[src/rtl/regfile_8x16.sv]
// regfile_8x16 -- general-purpose register file for the 16-bit RISC-V core.
//
// Eight DATA_W-bit architectural registers. r0 has no storage: it always
// reads zero and writes to it are dropped. The register file has two
// combinational read ports and one clocked write port.
//
// Ports:
//   CLK    in   rising-edge clock
//   RST_N  in   synchronous active-low reset; clears r1..r7 and overrides WE
//   WE     in   write enable
//   WA     in   [ADDR_W-1:0] write address
//   WD     in   [DATA_W-1:0] write data
//   RA1    in   [ADDR_W-1:0] read address, port 1
//   RA2    in   [ADDR_W-1:0] read address, port 2
//   RD1    out  [DATA_W-1:0] read data, port 1 (combinational)
//   RD2    out  [DATA_W-1:0] read data, port 2 (combinational)
//
// Optional feature, macro REGFILE_BYPASS_EN:
//   When defined, a write that is in flight forwards WD to any read port
//   that addresses the same register in the same cycle. This lets
//   write-back and decode overlap without a stall. The bypass is
//   suppressed while reset is asserted and never applies to r0.
//   When not defined, the read ports see stored state only.

// One storage word: a write-enabled register with a synchronous clear.
// The clear has priority over the enable.
module regfile_word #(
  parameter int W = 16
) (
  input  logic         clk,
  input  logic         rst_n,
  input  logic         en,
  input  logic [W-1:0] d,
  output logic [W-1:0] q
);
  always_ff @(posedge clk) begin
    if (!rst_n)  q <= '0;
    else if (en) q <= d;
  end
endmodule

module regfile_8x16 #(
  parameter int DATA_W = 16,
  parameter int ADDR_W = 3
) (
  input  logic              CLK,
  input  logic              RST_N,
  input  logic              WE,
  input  logic [ADDR_W-1:0] WA,
  input  logic [DATA_W-1:0] WD,
  input  logic [ADDR_W-1:0] RA1,
  input  logic [ADDR_W-1:0] RA2,
  output logic [DATA_W-1:0] RD1,
  output logic [DATA_W-1:0] RD2
);
  localparam int NUM_REGS = 2**ADDR_W;

  // Entry 0 is a constant zero, so a plain index lookup gives the r0 rule.
  logic [NUM_REGS-1:0][DATA_W-1:0] regs;

  assign regs[0] = '0;

  // Each word loads only when its own address is selected with WE high.
  // WA==0 matches no word, so writes to r0 are dropped. Words whose
  // address is not selected never see WD, even when WD is X.
  for (genvar i = 1; i < NUM_REGS; i++) begin : g_word
    regfile_word #(.W(DATA_W)) u_word (
      .clk   (CLK),
      .rst_n (RST_N),
      .en    (WE && (WA == ADDR_W'(i))),
      .d     (WD),
      .q     (regs[i])
    );
  end

`ifdef REGFILE_BYPASS_EN
  // A matching nonzero WA implies a nonzero RAx, so r0 still reads zero.
  logic wr_live;
  logic byp1, byp2;

  assign wr_live = WE && RST_N && (WA != '0);
  assign byp1    = wr_live && (RA1 == WA);
  assign byp2    = wr_live && (RA2 == WA);
  assign RD1     = byp1 ? WD : regs[RA1];
  assign RD2     = byp2 ? WD : regs[RA2];
`else
  assign RD1 = regs[RA1];
  assign RD2 = regs[RA2];
`endif

endmodule
[config.mk]
export PLATFORM = ihp-sg13g2
export DESIGN_NAME = regfile_8x16
export DESIGN_NICKNAME = d
export VERILOG_FILES = /design/src/rtl/regfile_8x16.sv
export SDC_FILE = /design/constraint.sdc
export NUM_CORES = 1
export LEC_CHECK = 0
export ABC_AREA = 1
export BUFFER_PORTS_ARGS = -buffer_cell sg13g2_buf_1
export CORE_MARGIN = 25
export CORE_UTILIZATION = 63
export CTS_BUF_LIST = sg13g2_buf_16
export DETAILED_ROUTE_END_ITERATION = 7
export PLACE_DENSITY_LB_ADDON = 0.2
export SYNTH_ARGS = -nofsm -noshare
export SYNTH_HDL_FRONTEND = slang
export SYNTH_HIERARCHICAL = 1
export SYNTH_SLANG_ARGS = --single-unit
export TNS_END_PERCENT = 10
[constraint.sdc]
create_clock -name CLK -period 1.4 [get_ports CLK]
set_clock_uncertainty 0.15 [all_clocks]
set_input_delay 0.28 -clock CLK [delete_from_list [all_inputs] [get_ports CLK]]
set_output_delay 0.28 -clock CLK [all_outputs]
set_load 0.02 [all_outputs]
After elaboration in Yosys (flattened, before gate mapping). Cells that the tools add are included.

Muxes and demuxes: 4. Magnitude comparators: 2. Eq/ne operators: 7. Shift operators: 0. Add/sub/neg operators: 0. Div/mod/pow operators: 0. Reductions and logical operators: 7. Multiply operators: 0. Bitwise gates (word level): 0.

Operator list (count): $bmux W16 S3 (2); $mux W16 (2); $eq A3 B3 Y1 const B (4); $lt A3 B4 Y1 const B (2); $logic_and A1 B1 Y1 (7); $eq A3 B2 Y1 const B (2); $eq A3 B1 Y1 const B (1).

Memory bits (writable): 0. Memory bits (read-only): 0. Input bits: 28. Output and inout bits: 32. Logic and storage cells: 27. Register bits: 112. Memories: 0. Bits in latches: 0.

Depth between registers and ports, before layout.
Depth after elaboration: 2. Depth in mapped cells: 8. Gate-level depth less buffers: 6.

Cells and area by module. The synthesis kept the hierarchy.

By module, submodules not included: regfile_word (cells an instance 118, sequential area each 783.8 um^2, instances 7, area each 1711.0 um^2); regfile_8x16 (cells an instance 665, sequential area each 0.0 um^2, instances 1, area each 5328.9 um^2).

Worst setup path after synthesis. Ideal clock, no wire load.

Path type: input port to flip-flop. From: input WE. To: register g_word[3].u_word.q[10]. Path slack: 0.128 ns. Setup time: 0.119 ns. Data arrival time: 1.003 ns. Data required time: 1.131 ns. Buffers on the path: 2. Stages on the path: 7. Cell sequence: inv_1 -> nor4_1 -> buf_16 -> inv_16 -> buf_16 -> nand2_2 -> nor2b_2.

Longest elaborated chain between the ends: 1.

Ends and longest elaborated chain: from (decl) (RTL line 48) `input logic WE,`; $logic_and A1 B1 Y1 (RTL line 70) `.en (WE && (WA == ADDR_W'(i))),`; to (signal assigned) (RTL line 37) `if (!rst_n) q <= '0;`; to (signal assigned) (RTL line 38) `else if (en) q <= d;`; to (decl) (RTL line 34) `output logic [W-1:0] q`.

No other way between the ends. A chain may end at the register's enable or synchronous reset.

Worst setup path after layout.
From: input RA1[0]. To: output RD1[15].

Longest elaborated chain between the ends: 2.

Ends and longest elaborated chain: from (decl) (RTL line 51) `input logic [ADDR_W-1:0] RA1,`; $bmux W16 S3 (RTL line 87) `assign RD1 = regs[RA1];`; $mux W16 (not written as such) (RTL line 87); to (decl) (RTL line 53) `output logic [DATA_W-1:0] RD1,`.

No other way between the ends. The select of a mux whose other input is x is not followed.

==> qor.yml <==
port_buffers: 59
reg.largest.list: "g_word.u_word/q x112"
detailed_place_hpwl_um: 27400
tap_cells: 0
worst_path_max_delay_cell: "buf_8"
antennaDiodeCount: 0
top_ports: 60
hold-worst-slack_ns: 0.195
grt_first_pass_wirelength_um: 54200
power.leakage_nw: 537
maxSlewViolCount: 0
irDropWorstVdd_mv: 17.4
slew_headroom_pct: 90.7
run_status: "complete, but fails checks"
crit_arrival_ns: 0.97
setup_repair_after_global_routing_missed_its_margin: "yes"
maxClockFrequency_ghz: 0.714
crit_path_max_incr_delay_ns: 0.12
timing.hold.worst_path_depth: 3
grt_max_degree: 17
globalRouteOverflowTotal: 0
routed_wl_um: 35500
critical_path.startpoint_type: "input port"
holdCritStartpoint: "g_word[7].u_word/q[13]$_SDFFE_PN0P_"
worst_skew_pair.late_latency_ns: 0.22
core_um2: 26800
final_nets: 1777
seq_area_frac_synth_pct: 31.7
initialDrtViolationCount: 627
grt_pass1_vias: 8444
wirelength_metal2_um: 20000
drv_fanout: 1
drt-pass1-iter-count: 5
cts_buffers: 17
regToRegSetupSlack_ns: 0.70
post_drt_wl_per_cell_um: 20.3
worst_ep_required_time_ns: 0.97
post-route-drc-count: 0
cp_common_cell: "nand2_1"
path_max_fanout: 8
ys_warn_count: 10
ys_top_cells_by_area: "dfrbpq_1 (32%), nand2_1 (25%), inv_1 (9.2%), nand2_2 (8.2%), buf_16 (6.0%)"
synthesized_area_um2: 17300
cts_tree: "done"
metal3WireLength_um: 13700
grt_use_total_pct: 10.1
area_growth_syn_to_layout_pct: 20.9
fin_crit_ns: 1.40
failed_checks: "fanout limit, setup timing"
vias: 8824
die_x_um: 216
largest_register_ff_count: 112
post_layout_utilization_of_the_core_pct: 77.9
cellPowerDensity_nw_per_um2: 414
post-route-worst-setup-slack_ns: -0.000122
power.total_w: 0.00865
cts_root_buffer: "buf_16"
min_period_over_period_pct: 100
die-area_um2: 46500
whs_endpoint: "g_word[7].u_word/q[13]$_SDFFE_PN0P_"
start_util_pct: 64.5
die_y_um: 216
place_worst_setup_slack_ns: -0.184
number_of_clock_sinks: 112
metal4_wirelength_um: 1770
std_cell_rows: 43
r2r-end: "g_word[1].u_word/q[7]$_SDFFE_PN0P_"
fillers: 1272
crit_start: "RA1[0]"
worstPathCellList: "buf_16 -> buf_16 -> inv_8 -> nor2_2 -> buf_8 -> nand2_1 -> nand2_1 -> nand2_1 -> nand2_2 -> buf_8"
max_slew.worst_pin.slew_ns: 0.233
ctsHtreeMaxLevel: 4
post_synthesis_cell_type_with_the_largest_combined_area: "dfrbpq_1"
synth.ff_latch_count: 112
setup.worst_path.class: "in2out"
ant_nets: 0
cts.path.max_buffers: 2
final-setup-viol-count: 1
cp-end-kind: "output port"
final_wtd_congestion: 0.544
registers.top_by_ff_count: "g_word.u_word/q"
ys_types: 20
clk_pin_slew_ns: 0.03
drive_above_1_share_pct: 25.5
max_cap_viol_count: 0
netlist_instances: 1491
viasPerCell: 5.05
antenna_found_initial: 0
syn_avg_cell_area_um2: 11.6
worstHoldPathType: "reg2reg"
ff2ff_path_depth: 3
final-hold-violation-count: 0
netlist.area_leader.share_pct: 31.7
worstReg2RegStart: "g_word[1].u_word/q[7]$_SDFFE_PN0P_"
[repair_timing]
| item | 4_1_cts | 5_1_grt |
|---|---|---|
| setup buffers | 2 | 1 |
| pin swaps | 27 | 25 |
| hold buffers | 0 | 0 |
| setup endpoints to repair | 32 | 32 |
| resized for setup | 101 | 94 |
| gates cloned | 0 | 0 |
[report_power, final]
part	switching (W)	total, W	internal, W
clock network	0.000931	0.00268	0.00175
logic	0.000742	0.00145	0.000704
registers	0.0000482	0.00452	0.00447
[layer usage]
metal | track usage [%] | up-vias | part of all wire [%]
Metal3 | 14.2 | 265 | 39
Metal5 | 0 | - | 0.023
Metal2 | 27.5 | 3875 | 56
Metal4 | 0.202 | 2 | 5.0
Metal1 | - | 4682 | -
[critical path: cells and delay by family]
| family | cells | cell delay [ns] |
|---|---|---|
| buf+inv | 5 | 0.35 |
| simple gates | 5 | 0.33 |
[area by class of cell]
class,instances,area (um^2),share of cell area [%]
tie,112,813,3.89
sequential,112,5490,26.2
multi-input combinational,1002,8710,41.6
clock buffer,17,771,3.69
timing repair buffer,200,3240,15.5
inverter,304,1890,9.05
[stage by stage]
step	TNS [ns]	instance area, um^2	instances
floorplan	0	18100	1596
finish	-0.000122	20900	1747
global placement	-3.46	18900	1727
detailed placement	-4.02	18900	1728
CTS	-0.141	20300	1747
global route	-0.526	20900	1747
[cells in the mapped netlist]
cell type	n
nor2_2	2
nand3_1	32
nor2_1	64
nand2_1	591
nor2b_2	70
buf_2	35
nand2_2	130
buf_8	2
nor3_1	4
inv_16	7
inv_1	293
buf_1	2
nor4_1	3
inv_8	2
inv_2	2
dfrbpq_1	112
tiehi	7
nor2b_1	106
buf_4	4
buf_16	23
[cells by family after synthesis]
logic type	count (synthesis)	share of synthesized area, %
flip-flops	112	31.7
other	7	0.294
buffers and inverters	370	19.5
AND/OR/NAND/NOR	1002	48.5
[layout by cell type (no fill, tap or decap)]
cell,Yosys,layout
buf_1,2,70
buf_16,23,33
buf_2,35,35
buf_4,4,19
buf_8,2,60
dfrbpq_1,112,112
inv_1,293,292
inv_16,7,7
inv_2,2,2
inv_4,0,1
inv_8,2,2
nand2_1,591,535
nand2_2,130,186
nand3_1,32,32
nor2_1,64,42
nor2_2,2,24
nor2b_1,106,99
nor2b_2,70,77
nor3_1,4,4
nor4_1,3,3
tiehi,7,112
[worst max-delay path by stage]
stage                                     endpoint  slack [ns]  depth (start not counted)
5_1_grt                                     RD1[1]       -0.06                         11
2_1_floorplan  g_word[3].u_word/q[10]$_SDFFE_PN0P_        0.13                          7
3_3_place_gp                               RD1[13]       -0.17                         10
4_1_cts                                    RD2[15]       -0.02                         11
3_5_place_dp                               RD1[13]       -0.18                         10
6_report                                   RD1[15]     -0.0001                         10
No activity file was read; power rests on OpenSTA's default activity.
